`src/rtl/sw_mode_pkg.sv`:
```
`default_nettype none
// ============================================================================
// Module      : sw_mode_pkg
// Description : Shared definitions for the switch mode decoder.
//               - Pattern-mode codes understood by the LED pattern generator.
//               - Legality check for a 4-bit switch code.
//               - Debounce FSM state encoding.
// Revision    : 1.0 - initial release
// ============================================================================
package sw_mode_pkg;

    // Pattern-mode codes (one per legal switch setting)
    localparam logic [3:0] MODE_SHIFT  = 4'b0000;
    localparam logic [3:0] MODE_BLINK  = 4'b1000;
    localparam logic [3:0] MODE_FAST   = 4'b0100;
    localparam logic [3:0] MODE_SLOW   = 4'b0010;
    localparam logic [3:0] MODE_BOUNCE = 4'b0001;
    localparam logic [3:0] MODE_PAIR   = 4'b1100;
    localparam logic [3:0] MODE_ALT    = 4'b1010;
    localparam logic [3:0] MODE_EDGE   = 4'b1001;
    localparam logic [3:0] MODE_FILL   = 4'b1110;
    localparam logic [3:0] MODE_GAP    = 4'b1101;
    localparam logic [3:0] MODE_CLEAR  = 4'b1111;

    // Debounce FSM states
    typedef enum logic [1:0] {
        STABLE   = 2'd0,
        SETTLING = 2'd1,
        COMMIT   = 2'd2
    } state_t;

    // Returns 1 when the code belongs to the legal pattern-mode set.
    function automatic logic is_legal_mode(input logic [3:0] code);
        logic legal;
        legal = 1'b0;
        case (code)
            MODE_SHIFT, MODE_BLINK, MODE_FAST, MODE_SLOW, MODE_BOUNCE,
            MODE_PAIR, MODE_ALT, MODE_EDGE, MODE_FILL, MODE_GAP,
            MODE_CLEAR: legal = 1'b1;
            default:    legal = 1'b0;
        endcase
        return legal;
    endfunction

endpackage
`default_nettype wire

```
`src/rtl/sw_mode_decoder_sync_chain.sv`:
```
`default_nettype none
// ============================================================================
// Module      : sync_chain
// Description : N-stage, W-bit flip-flop synchroniser for asynchronous inputs.
//               The output is d_i delayed by STAGES clock cycles.
// Ports       : clk   - destination clock
//               rst_n - asynchronous active-low reset (loads RESET_VAL)
//               d_i   - asynchronous input vector
//               q_o   - synchronised output vector
// Revision    : 1.0 - initial release
// ============================================================================
module sync_chain #(
    parameter int unsigned   STAGES    = 2,
    parameter int unsigned   W         = 4,
    parameter logic [W-1:0]  RESET_VAL = '0
) (
    input  logic         clk,
    input  logic         rst_n,
    input  logic [W-1:0] d_i,
    output logic [W-1:0] q_o
);

    // stage_q[0] is the first (metastability-exposed) stage
    logic [STAGES-1:0][W-1:0] stage_q;

    always_ff @(posedge clk or negedge rst_n) begin
        if (!rst_n) begin
            stage_q <= {STAGES{RESET_VAL}};
        end else begin
            stage_q <= {stage_q[STAGES-2:0], d_i};
        end
    end

    assign q_o = stage_q[STAGES-1];

endmodule
`default_nettype wire

```
`src/rtl/sw_mode_decoder.sv`:
```
`default_nettype none
// ============================================================================
// Module      : sw_mode_decoder
// Description : Converts raw board switches into a clean, debounced and
//               validated pattern-mode code with a one-cycle change strobe.
// Ports       : clk           - system clock
//               rst_n         - asynchronous active-low reset
//               sw_i[3:0]     - raw asynchronous switch inputs
//               mode_o[3:0]   - committed, legal mode code
//               mode_change_o - one-cycle pulse when mode_o takes a new value
//               illegal_o     - last committed switch code was not legal
//               busy_o        - a switch change is being debounced
// Revision    : 1.0 - initial release
// ============================================================================
module sw_mode_decoder
    import sw_mode_pkg::*;
#(
    parameter int unsigned DEBOUNCE_CYCLES = 1000000,
    parameter int unsigned SYNC_STAGES     = 2,
    parameter logic [3:0]  RESET_MODE      = 4'b1111
) (
    input  logic       clk,
    input  logic       rst_n,
    input  logic [3:0] sw_i,
    output logic [3:0] mode_o,
    output logic       mode_change_o,
    output logic       illegal_o,
    output logic       busy_o
);

    localparam int unsigned      CNT_W    = (DEBOUNCE_CYCLES > 1) ? $clog2(DEBOUNCE_CYCLES) : 1;
    localparam logic [CNT_W-1:0] CNT_LAST = CNT_W'(DEBOUNCE_CYCLES - 1);

    logic [3:0]       sync_sw;
    state_t           state_q;
    logic [3:0]       raw_last_q;
    logic [3:0]       cand_q;
    logic [CNT_W-1:0] cnt_q;
    logic             commit_q;
    logic [3:0]       commit_code_q;
    logic [3:0]       mode_q;
    logic             mode_change_q;
    logic             illegal_q;
    logic             busy_q;

    sync_chain #(
        .STAGES    (SYNC_STAGES),
        .W         (4),
        .RESET_VAL (RESET_MODE)
    ) u_sync (
        .clk   (clk),
        .rst_n (rst_n),
        .d_i   (sw_i),
        .q_o   (sync_sw)
    );

    // Debounce FSM plus output stage. The COMMIT state hands the candidate
    // to a one-cycle commit register; the output registers act on it the
    // following cycle, so mode/strobe/illegal and the falling edge of busy
    // all land on the same clock edge.
    always_ff @(posedge clk or negedge rst_n) begin
        if (!rst_n) begin
            state_q       <= STABLE;
            raw_last_q    <= RESET_MODE;
            cand_q        <= RESET_MODE;
            cnt_q         <= '0;
            commit_q      <= 1'b0;
            commit_code_q <= RESET_MODE;
            mode_q        <= RESET_MODE;
            mode_change_q <= 1'b0;
            illegal_q     <= 1'b0;
            busy_q        <= 1'b0;
        end else begin
            commit_q      <= 1'b0;
            mode_change_q <= 1'b0;
            busy_q        <= (state_q != STABLE);

            case (state_q)
                STABLE: begin
                    if (sync_sw != raw_last_q) begin
                        state_q <= SETTLING;
                        cand_q  <= sync_sw;
                        cnt_q   <= '0;
                    end
                end
                SETTLING: begin
                    // Any bounce restarts the hold window on the new value
                    if (sync_sw != cand_q) begin
                        cand_q <= sync_sw;
                        cnt_q  <= '0;
                    end else if (cnt_q == CNT_LAST) begin
                        state_q <= COMMIT;
                    end else begin
                        cnt_q <= cnt_q + CNT_W'(1);
                    end
                end
                COMMIT: begin
                    // raw_last follows the switches even for illegal codes so
                    // an unchanged illegal setting is not re-debounced forever
                    raw_last_q    <= cand_q;
                    commit_q      <= 1'b1;
                    commit_code_q <= cand_q;
                    state_q       <= STABLE;
                end
                default: begin
                    state_q <= STABLE;
                end
            endcase

            if (commit_q) begin
                if (is_legal_mode(commit_code_q)) begin
                    illegal_q <= 1'b0;
                    if (commit_code_q != mode_q) begin
                        mode_q        <= commit_code_q;
                        mode_change_q <= 1'b1;
                    end
                end else begin
                    illegal_q <= 1'b1;
                end
            end
        end
    end

    assign mode_o        = mode_q;
    assign mode_change_o = mode_change_q;
    assign illegal_o     = illegal_q;
    assign busy_o        = busy_q;

endmodule
`default_nettype wire

```
`config.mk`:
```
export PLATFORM = asap7
export DESIGN_NAME = sw_mode_decoder
export DESIGN_NICKNAME = d
export VERILOG_FILES = /design/src/rtl/sw_mode_pkg.sv /design/src/rtl/sw_mode_decoder_sync_chain.sv /design/src/rtl/sw_mode_decoder.sv
export SDC_FILE = /design/constraint.sdc
export NUM_CORES = 1
export LEC_CHECK = 0
export ABC_CLOCK_PERIOD_IN_PS = 460
export BUFFER_PORTS_ARGS = -buffer_cell BUFx2_ASAP7_75t_R
export CAP_MARGIN = 20
export CORE_AREA = 1 1 13.6 7.6
export CORNER = BC
export DETAILED_ROUTE_END_ITERATION = 6
export DIE_AREA = 0 0 14.6 8.6
export GPL_ROUTABILITY_DRIVEN = 0
export SYNTH_ARGS = -nofsm -noshare
export SYNTH_HDL_FRONTEND = slang
export SYNTH_SLANG_ARGS = --single-unit
```
`constraint.sdc`:
```
# times in ps, capacitances in fF
create_clock -name clk -period 460 [get_ports clk]
set_input_delay 23 -clock clk [delete_from_list [all_inputs] [get_ports clk]]
set_output_delay 23 -clock clk [all_outputs]
set_load 0.5 [all_outputs]
```
==> flow_summary.yaml, run 1 <==
setup_path:
  cpLargestDelayFamily: "simple AND/OR/NAND/NOR gates"
  crit_buf_inv: 0
  worstSetupPathType: "register to register"
  crit_path_start: "cnt_q[0]"
  required_ps: 490
  crit_top_cell: "OR5x1"
  endpoint_kind: "register"
  arrival_ps: 300
  cpMaxStageDelayCell: "DFFASRHQNx1"
  slowest_delay_ps: 56
  endpoint: "cnt_q[16]"
  r2r_slack_ps: 189
  crit_cells: 6
  cp_max_fo: 7
  r2r_start: "cnt_q[0]"
  r2r-end: "cnt_q[16]"
  reg2reg_depth: 6
  worstPathCellList: "OR5x1, OR5x1, OR3x2, OR4x1, OA21x2, AOI211x1"
  critPathLaunchType: "register"
sta:
  finalSetupTns_ps: 0
  min_period_ps: 270.6
  skew_ps: 2.625
  rsz0062_at_grt: "false"
  slew_viol_final: 0
  holdWs_ps: 10.43
  tightest_slew_ps: 177.4
  slew_headroom_pct: 44.58
  clock.fmax_mhz: 3696
  hold_viol: 0
  setup-violations-final: 0
  final.period_utilization_pct: 58.82
route:
  vias_per_cell: 6.632
  first_pass_iters: 2
  routed-wl-m3_um: 228
  routed_wl_um: 622
  route.detailed.drc: 0
  routed-via-count: 2341
  wl_per_cell_um: 1.762
  drtIter0Drc: 78
  wl_m4_um: 62
  m2_length_um: 320
  ant_nets: 0
global_route:
  grt_pass1_wl_mm: 1.004
  grt-ovfl-total: 0
  grt_util_m3_pct: 8.722
  grtUsageTotal_pct: 6.368
  grt.m4_usage_pct: 2.709
  grt_pass1_vias: 1970
  busiest_layer: "M2"
  grt_use_m2_pct: 18.89
  grt_max_degree: 47
yosys:
  synth_top_area_share_pct: 49.69
  synth_area_leaders: "DFFASRHQNx1 50%, XOR2x2 5.5%, OA21x2 4.9%, INVx1 4.5%, NAND2x1 4.2%"
  synth_top_area_cell: "DFFASRHQNx1"
  ys_ff_latch: 46
  syn-cell-area_um2: 35.09
  postSynthAreaPerCell_um2: 0.1487
  synth_seq_area_share_pct: 49.69
  syn_inst: 236
  ys_types: 29
  yosys_warnings: 1
min_path:
  min_path_type: "input port to asynchronous set/reset pin"
clock_tree:
  cts_tree: "done"
  cts.sinks: 46
  clockBufferDepth: 2
  clock_latency_ps: 43
  cts_root_buf: "BUFx4"
  cts_htree_levels: 2
  numCtsBuffers: 5
  clkTransAtPathRegs_ps: 19
floorplan:
  fp.dieW_um: 14.60
  start_util_pct: 43.23
  num_rows: 24
  dieArea_um2: 125.6
  die_h_um: 8.600
  pin_count: 13
  coreArea_um2: 81.18
job:
  drv_cap: 0
cells_and_area:
  drive_above_1_share_pct: 26.56
  finish.instance_area_um2: 40.61
  final_cell_mix: "46 x DFFASRHQNx1, 46 x TIEHIx1, 36 x INVx1"
  antenna_cells: 0
  final_nets: 310
  syn2layout_area_growth_pct: 15.70
  post-route-util_pct: 50.02
placed_design:
  portBuffers: 12
  post_dp_cell_area_um2: 38.74
  hpwlAfterDp_um: 455.9
power_and_ir_drop:
  leakage_nw: 19.09
  p_per_area_nw_per_um2: 5571
  ir_drop_mv: 1.623
status:
  status: "complete, no violations"
[worst reg2reg max path: stages, from the launching register on]
cell	delay (ps)
DFFASRHQNx1	56
OR5x1	53
OR5x1	48
OR3x2	37
OR4x1	33
OA21x2	20
AOI211x1	10
[kinds of logic (layout without fill, tap and decap cells)]
family	Yosys count	in the layout	synth area share [%]
xor gates and xnor gates	13	13	5.941
and+or+nand+nor	84	84	22.27
AOI/OAI and AO/OA	47	47	15.62
other	1	46	0.1246
buffers and inverters	45	69	6.356
DFF	46	46	49.69
[how the worst min path moves through the flow]
stage | start | endpoint | depth (start not counted) | slack, ps
2_1_floorplan | rst_n | cand_q[0] | 0 | -3
3_3_place_gp | sw_i[1] | u_sync.stage_q[1] | 1 | 24
3_5_place_dp | sw_i[3] | u_sync.stage_q[3] | 1 | 24
4_1_cts | sw_i[0] | u_sync.stage_q[0] | 3 | 0.04
5_1_grt | sw_i[3] | u_sync.stage_q[3] | 4 | 11
6_report | rst_n | cnt_q[11] | 1 | 10
[final cells by class]
type                       count  area [um2]
inverter                      37       1.633
fill                         446       40.58
sequential                    46       17.44
multi-input combinational    144       15.38
timing repair buffer          24       1.750
clock buffer                   8      0.9914
tie                           46       2.012
tap                           48       1.400
[flip-flops by register name, indices dropped and copies added (netlist names)]
register / cells
busy_o: 1
cand_q: 4
cnt_q: 20
commit_code_q: 4
commit_q: 1
illegal_o: 1
mode_change_o: 1
mode_o: 4
state_q: 2
u_sync.q_o: 4
u_sync.stage_q: 4
[Yosys cell counts]
library cell  count
DFFASRHQNx1      46
INVx1            36
NAND2x1          17
OA21x2           17
OR3x1            12
XOR2x2           12
OR4x1            11
AND2x2            8
AND4x1            8
NOR2x1            8
AND3x1            7
AO21x1            7
AOI21x1           7
BUFx2             7
OR2x2             6
OAI21x1           5
AOI211x1          4
AND5x1            3
OR5x1             3
OA211x2           2
OAI22x1           2
AO22x1            1
AO31x2            1
AOI22x1           1
BUFx3             1
INVx2             1
OR3x2             1
TIEHIx1           1
XNOR2x2           1
[through the flow]
step	worst slack, ps	power [mW]	cells
floorplan	205.1	0.1200	281
global placement	197.4	0.1255	333
finish	189.4	0.2262	353
global route	183.1	0.2336	353
detailed placement	193.7	0.1255	333
CTS	191.9	0.2278	352
[what timing repair did]
item | 4_1_cts | 5_1_grt
endpoints found under the hold margin | 4 | 1
endpoints found under the setup margin | 0 | 0
setup buffers | 0 | 0
resized for setup | 0 | 0
hold buffers | 11 | 1
[layer usage]
layer	vias to the layer above	part of all wire (%)
M7	-	0
M6	0	0
M5	0	1.6
M4	11	10
M3	130	37
M2	1315	51
M1	885	-
[power breakdown]
group / leakage [nW] / switching (mW) / internal (mW)
registers: 4.87 / 0.00268 / 0.0968
logic: 13.4 / 0.0150 / 0.0103
clock network: 0.805 / 0.0481 / 0.0533
Note: power is estimated with default switching activity, not from simulation.
==> inputs of run 2 (changes only) <==
Settings changed: ABC_AREA set to 1, ABC_CLOCK_PERIOD_IN_PS 460 to 220, CORE_AREA 1 1 13.6 7.6 to 1 1 15 8.3, DIE_AREA 0 0 14.6 8.6 to 0 0 16 9.3.
Clock period 460 ps to 220 ps, I/O delays scaled along.
==> run 2 against run 1 <==
Core utilization grew 1.7 points. Count of clock-buffer cells in the layout shrank 2. Register-to-register slack lost 180 ps. Design area grew 24%. Global-route usage grew 0.48 points. Synthesized cell count grew 28%. Sequential power grew 110%. Worst setup slack lost 180 ps. Non-clock buffer count grew 27. Clock skew grew 1.3 ps. Critical endpoint is now cnt_q[7]. Via count grew 20%.
==> flow_summary.yaml, run 2 <==
status:
  status: "complete, no violations"
yosys:
  async_flop_share_pct: 100.0
  synthFlopType: "DFFASRHQNx1"
  synth_seq_area_share_pct: 40.24
  synth_area_leaders: "DFFASRHQNx1 40%, NOR2x1 9.3%, OAI21x1 8.6%, NAND2x1 7.5%, XOR2x2 6.3%"
  postSynthAreaPerCell_um2: 0.1430
  ys_ff_latch: 46
  yosys_warnings: 1
  synth_top_area_share_pct: 40.24
  syn-cell-area_um2: 43.33
  synthTopCellsByCount: "46 x DFFASRHQNx1, 46 x NOR2x1, 38 x INVx1"
  syn_inst: 303
  synth_top_area_cell: "DFFASRHQNx1"
  ys_types: 30
setup_path:
  cpMaxStageDelayCell: "DFFASRHQNx1"
  endpoint_kind: "register"
  crit_buf_inv: 2
  slowest_delay_ps: 58
  cp_max_fo: 12
  worstSetupPathType: "register to register"
  worstPathCellList: "XOR2x1, NOR2x2, INVx2, OAI21x1, NAND2x2, NOR2x2, INVx5, OAI21x1"
  cpLargestDelayFamily: "flip-flops"
  required_ps: 251
  reg2reg_depth: 8
  crit_cells: 8
  critPathLaunchType: "register"
  arrival_ps: 242
cells_and_area:
  syn2layout_area_growth_pct: 16.65
  final_nets: 403
  antenna_cells: 0
  final_cell_mix: "46 x NOR2x1, 46 x DFFASRHQNx1, 46 x TIEHIx1"
  drive_above_1_share_pct: 25.44
  largest_reg_flops: 20
  largest-register: "cnt_q"
min_path:
  min_path_type: "input port to asynchronous set/reset pin"
route:
  ant_nets: 0
  wl_per_cell_um: 1.748
  route.detailed.drc: 0
  routed-wl-m3_um: 327
  drtIter0Drc: 80
  vias_per_cell: 6.254
  routed_wl_um: 785
  maxUsedRoutingLayer: "M5"
  routed-via-count: 2808
  m2_length_um: 379
  first_pass_iters: 2
  wl_m4_um: 69
clock_tree:
  cts_htree_levels: 2
  cts_resized: 0
  clkTransAtPathRegs_ps: 23
  cts.sinks: 46
  clock_latency_ps: 45
  clockBufferDepth: 2
  cts_root_buf: "BUFx4"
  cts_tree: "done"
  numCtsBuffers: 5
floorplan:
  num_rows: 26
  dieArea_um2: 148.8
  fp.dieW_um: 16
  coreArea_um2: 97.80
  die_h_um: 9.300
  start_util_pct: 44.31
  pin_count: 13
job:
  drv_cap: 0
power_and_ir_drop:
  p_per_area_nw_per_um2: 9329
  leakage_nw: 25.71
  ir_drop_mv: 3.260
sta:
  worst_slack_ps: 8.868
  final.period_utilization_pct: 95.97
  hold_viol: 0
  slew_viol_final: 0
  clock.fmax_mhz: 4736
  tightest_slew_ps: 73.08
  min_period_ps: 211.1
  finalSetupTns_ps: 0
  slew_headroom_pct: 77.16
  holdWs_ps: 2.579
  skew_ps: 3.892
  setup-violations-final: 0
  rsz0062_at_grt: "false"
placed_design:
  dp_slack_ps: 11.19
  hpwlAfterDp_um: 584.8
  portBuffers: 12
global_route:
  grt_pass1_vias: 2534
  grt-ovfl-total: 0
  grtUsageTotal_pct: 6.848
  grt_max_degree: 18
  grt_pass1_wl_mm: 1.283
run 2: cell count changes in the layout (fill, tap and decap cells not counted), sizes merged, moves of 6 or more:
cell	delta
NOR2	+43
OAI21	+27
BUF	+25
NAND2	+22
OA21	-16
OR3	-13
NAND3	+12
OR4	-9
XOR2	+9
AND4	-7
OR2	-6
XNOR2	+6
run 2: logic make-up after synthesis:
group | Yosys count | share of synthesized area (%)
buffers and inverters | 50 | 6.864
XOR/XNOR | 28 | 10.53
other | 1 | 0.1009
flip-flops | 46 | 40.24
AND/OR/NAND/NOR | 125 | 28.63
AO/OA/AOI/OAI | 53 | 13.63
run 2: worst reg2reg max path, delay by kind of cell, from the launching register on:
family	cells	stage delay [ps]
and+or+nand+nor	3	48
AOI/OAI and AO/OA	2	39
DFF	1	58
xor gates and xnor gates	1	29
buffers and inverters	2	24
run 2: path summary, 6_finish.rpt:
check                                  start                end  slack [ps]
max                            u_sync.q_o[0]           cnt_q[7]           9
min                                    rst_n      u_sync.q_o[2]           3
max reg2reg                    u_sync.q_o[0]           cnt_q[7]           9
min in group clk                     sw_i[2]  u_sync.stage_q[2]          10
min reg2reg                u_sync.stage_q[3]      u_sync.q_o[3]          32
max in group asynchronous              rst_n      u_sync.q_o[3]         155
run 2: where the power goes:
part | total (mW) | internal, mW | switching, mW
sequential | 0.210 | 0.202 | 0.00835
combinational | 0.0778 | 0.0308 | 0.0470
clock | 0.184 | 0.0777 | 0.106
total | 0.472 | 0.310 | 0.161
run 2: timing repair:
item | in CTS | in global routing
hold endpoints to repair | 24 | 0
setup buffers | 0 | 1
endpoints found under the setup margin | 0 | 1
hold buffers | 20 | 0
run 2: cell type report:
type | count | area [um2]
Clock inverter | 1 | 0.07290
Multi-Input combinational cell | 206 | 22.88
Sequential cell | 46 | 17.44
Clock buffer | 6 | 0.6853
Inverter | 41 | 1.895
Fill cell | 527 | 47.25
Tap cell | 52 | 1.516
Timing Repair Buffer | 51 | 4.053
Tie cell | 46 | 2.012
run 2: layer usage:
| layer | GRT usage, % | up-vias |
|---|---|---|
| M1 | - | 1074 |
| M7 | 0 | - |
| M6 | 0 | 0 |
| M5 | 1.042 | 0 |
| M3 | 11.51 | 122 |
| M4 | 2.074 | 10 |
| M2 | 18.85 | 1602 |
run 2: per-stage QoR:
stage | cells | instance area [um2] | total power [mW] | utilization (%)
after floorplan | 348 | 45.30 | 0.2676 | -
after global placement | 421 | 48.19 | 0.2858 | 49.27
after detailed placement | 421 | 48.19 | 0.2864 | 49.27
after CTS | 448 | 50.40 | 0.4746 | 51.54
after global routing | 449 | 50.55 | 0.4875 | 51.68
final | 449 | 50.55 | 0.4716 | 51.68
==> inputs of run 3 (changes only) <==
Settings changed: ABC_CLOCK_PERIOD_IN_PS 220 to 200, CAP_MARGIN 20 to not set.
Clock period 220 ps to 200 ps, I/O delays scaled along.
==> run 3 against run 2 <==
Global-route usage increased by 0.070 points. Die area unchanged. Hold slack got worse by 1.1 ps. Highest routed layer unchanged. Worst setup slack got worse by 1.2 ps. Clock skew decreased by 0.82 ps. Maximum frequency increased by 9.8%. Clock power increased by 31%. Core utilization increased by 2.0 points. Sequential cell count unchanged.
==> flow_summary.yaml, run 3 (synthesis gave the netlist of run 2 again) <==
power_and_ir_drop:
  p_per_area_nw_per_um2: 10760
  power.total_mw: 0.5648
  leakage_nw: 28.24
  ir_drop_mv: 3.230
min_path:
  min_path_type: "input port to asynchronous set/reset pin"
cells_and_area:
  seqCellArea_um2: 17.44
  largest-register: "cnt_q"
  final_cell_mix: "46 x NOR2x1, 46 x DFFASRHQNx1, 46 x TIEHIx1"
  final_nets: 421
  syn2layout_area_growth_pct: 21.16
  antenna_cells: 0
  drive_above_1_share_pct: 28.85
  largest_reg_flops: 20
  multiInputGateArea_um2: 22.88
  fillers: 509
route:
  wl_m4_um: 72
  route.detailed.drc: 0
  first_pass_iters: 3
  routed-wl-m3_um: 307
  ant_nets: 0
  routed_wl_um: 801
  drtIter0Drc: 37
  routed-via-count: 2826
  wl_per_cell_um: 1.712
  vias_per_cell: 6.038
  m2_length_um: 412
clock_tree:
  cts_root_buf: "BUFx4"
  cts_resized: 0
  cts_htree_levels: 2
  clkTransAtPathRegs_ps: 20
  cts_tree: "done"
  clockBufferDepth: 2
  numCtsBuffers: 5
  cts.sinks: 46
  clock_latency_ps: 44
placed_design:
  portBuffers: 12
  hpwlAfterDp_um: 624.4
global_route:
  grt_max_degree: 22
  grt_pass1_vias: 2512
  grt_pass1_wl_mm: 1.291
  grt-ovfl-total: 0
  grtUsageTotal_pct: 6.918
sta:
  rsz0062_at_grt: "false"
  slew_viol_final: 0
  skew_ps: 3.069
  hold_viol: 0
  finalSetupTns_ps: 0
  clock.fmax_mhz: 5200
  tightest_slew_ps: 74.01
  final.period_utilization_pct: 96.15
  slew_headroom_pct: 76.87
  min_period_ps: 192.3
  setup-violations-final: 0
floorplan:
  num_rows: 26
  pin_count: 13
  dieArea_um2: 148.8
  fp.dieW_um: 16
  die_h_um: 9.300
  coreArea_um2: 97.80
  start_util_pct: 44.31
setup_path:
  worstPathCellList: "XOR2x1, NOR2x2, INVx2, OAI21x1, NAND2x2, NOR2x2, INVx5, OAI21x1"
  cpLargestDelayFamily: "flip-flops"
  cp_max_fo: 12
  slowest_delay_ps: 56
  crit_buf_inv: 2
  critPathLaunchType: "register"
  required_ps: 231
  endpoint_kind: "register"
  cpMaxStageDelayCell: "DFFASRHQNx1"
  arrival_ps: 223
  worstSetupPathType: "register to register"
job:
  drv_cap: 0
status:
  status: "complete, no violations"
run 3: cell types whose count changed in the layout (fill, tap and decap cells not counted):
cell / before / now
BUFx12: 0 / 1
BUFx2: 32 / 31
BUFx3: 18 / 35
BUFx6f: 1 / 3
INVx3: 2 / 1
INVx4: 0 / 1
run 3: through the flow:
stage	hold WS, ps	std cells	util (%)	setup WS, ps	instance area [um2]
after floorplan	-15.79	348	-	0.008202	45.30
after global placement	11.09	441	51.24	11.28	50.11
after detailed placement	11.12	441	51.24	11.44	50.11
after CTS	1.895	468	53.68	8.514	52.50
after global routing	1.353	468	53.68	1.429	52.50
final	1.446	468	53.68	7.703	52.50
run 3: final cells by class:
class,count,share of cell area [%]
Clock buffer,7,1.750
Clock inverter,1,0.1666
Inverter,41,3.610
Multi-Input combinational cell,206,43.57
Sequential cell,46,33.21
Tap cell,52,2.888
Tie cell,46,3.832
Timing Repair Buffer,69,10.97
run 3: worst paths after layout:
| check | from | endpoint | slack (ps) | cells after the start |
|---|---|---|---|---|
| min in group clk | sw_i[0] | u_sync.stage_q[0] | 11 | 5 |
| setup reg to reg | u_sync.q_o[1] | cnt_q[8] | 8 | 8 |
| hold reg to reg | u_sync.stage_q[3] | u_sync.q_o[3] | 31 | 1 |
| hold / removal | rst_n | u_sync.stage_q[0] | 1 | 3 |
| max in group asynchronous | rst_n | u_sync.stage_q[3] | 145 | 4 |
| setup / recovery | u_sync.q_o[1] | cnt_q[8] | 8 | 8 |
run 3: timing repair:
action                                  4_1_cts  5_1_grt
hold endpoints to repair                     23        0
setup buffers                                 0        0
hold buffers                                 19        0
endpoints found under the setup margin        0        0
run 3: worst reg2reg max path: stages (launching register included):
cell and delay [ps]:
DFFASRHQNx1 56, XOR2x1 28, NOR2x2 14, INVx2 7, OAI21x1 14, NAND2x2 10
NOR2x2 19, INVx5 17, OAI21x1 16
run 3: report_power, final:
part,switching (mW),internal (mW)
clock network,0.121,0.120
logic,0.0542,0.0398
registers,0.00855,0.222
total,0.184,0.381
run 3: routing by layer:
layer,vias up,share of wire (%),track usage (%)
M6,0,0,0
M3,130,38,10.55
M7,-,0,0
M5,0,1.0,1.042
M4,12,9.0,2.100
M1,1111,-,-
M2,1573,51,20.33
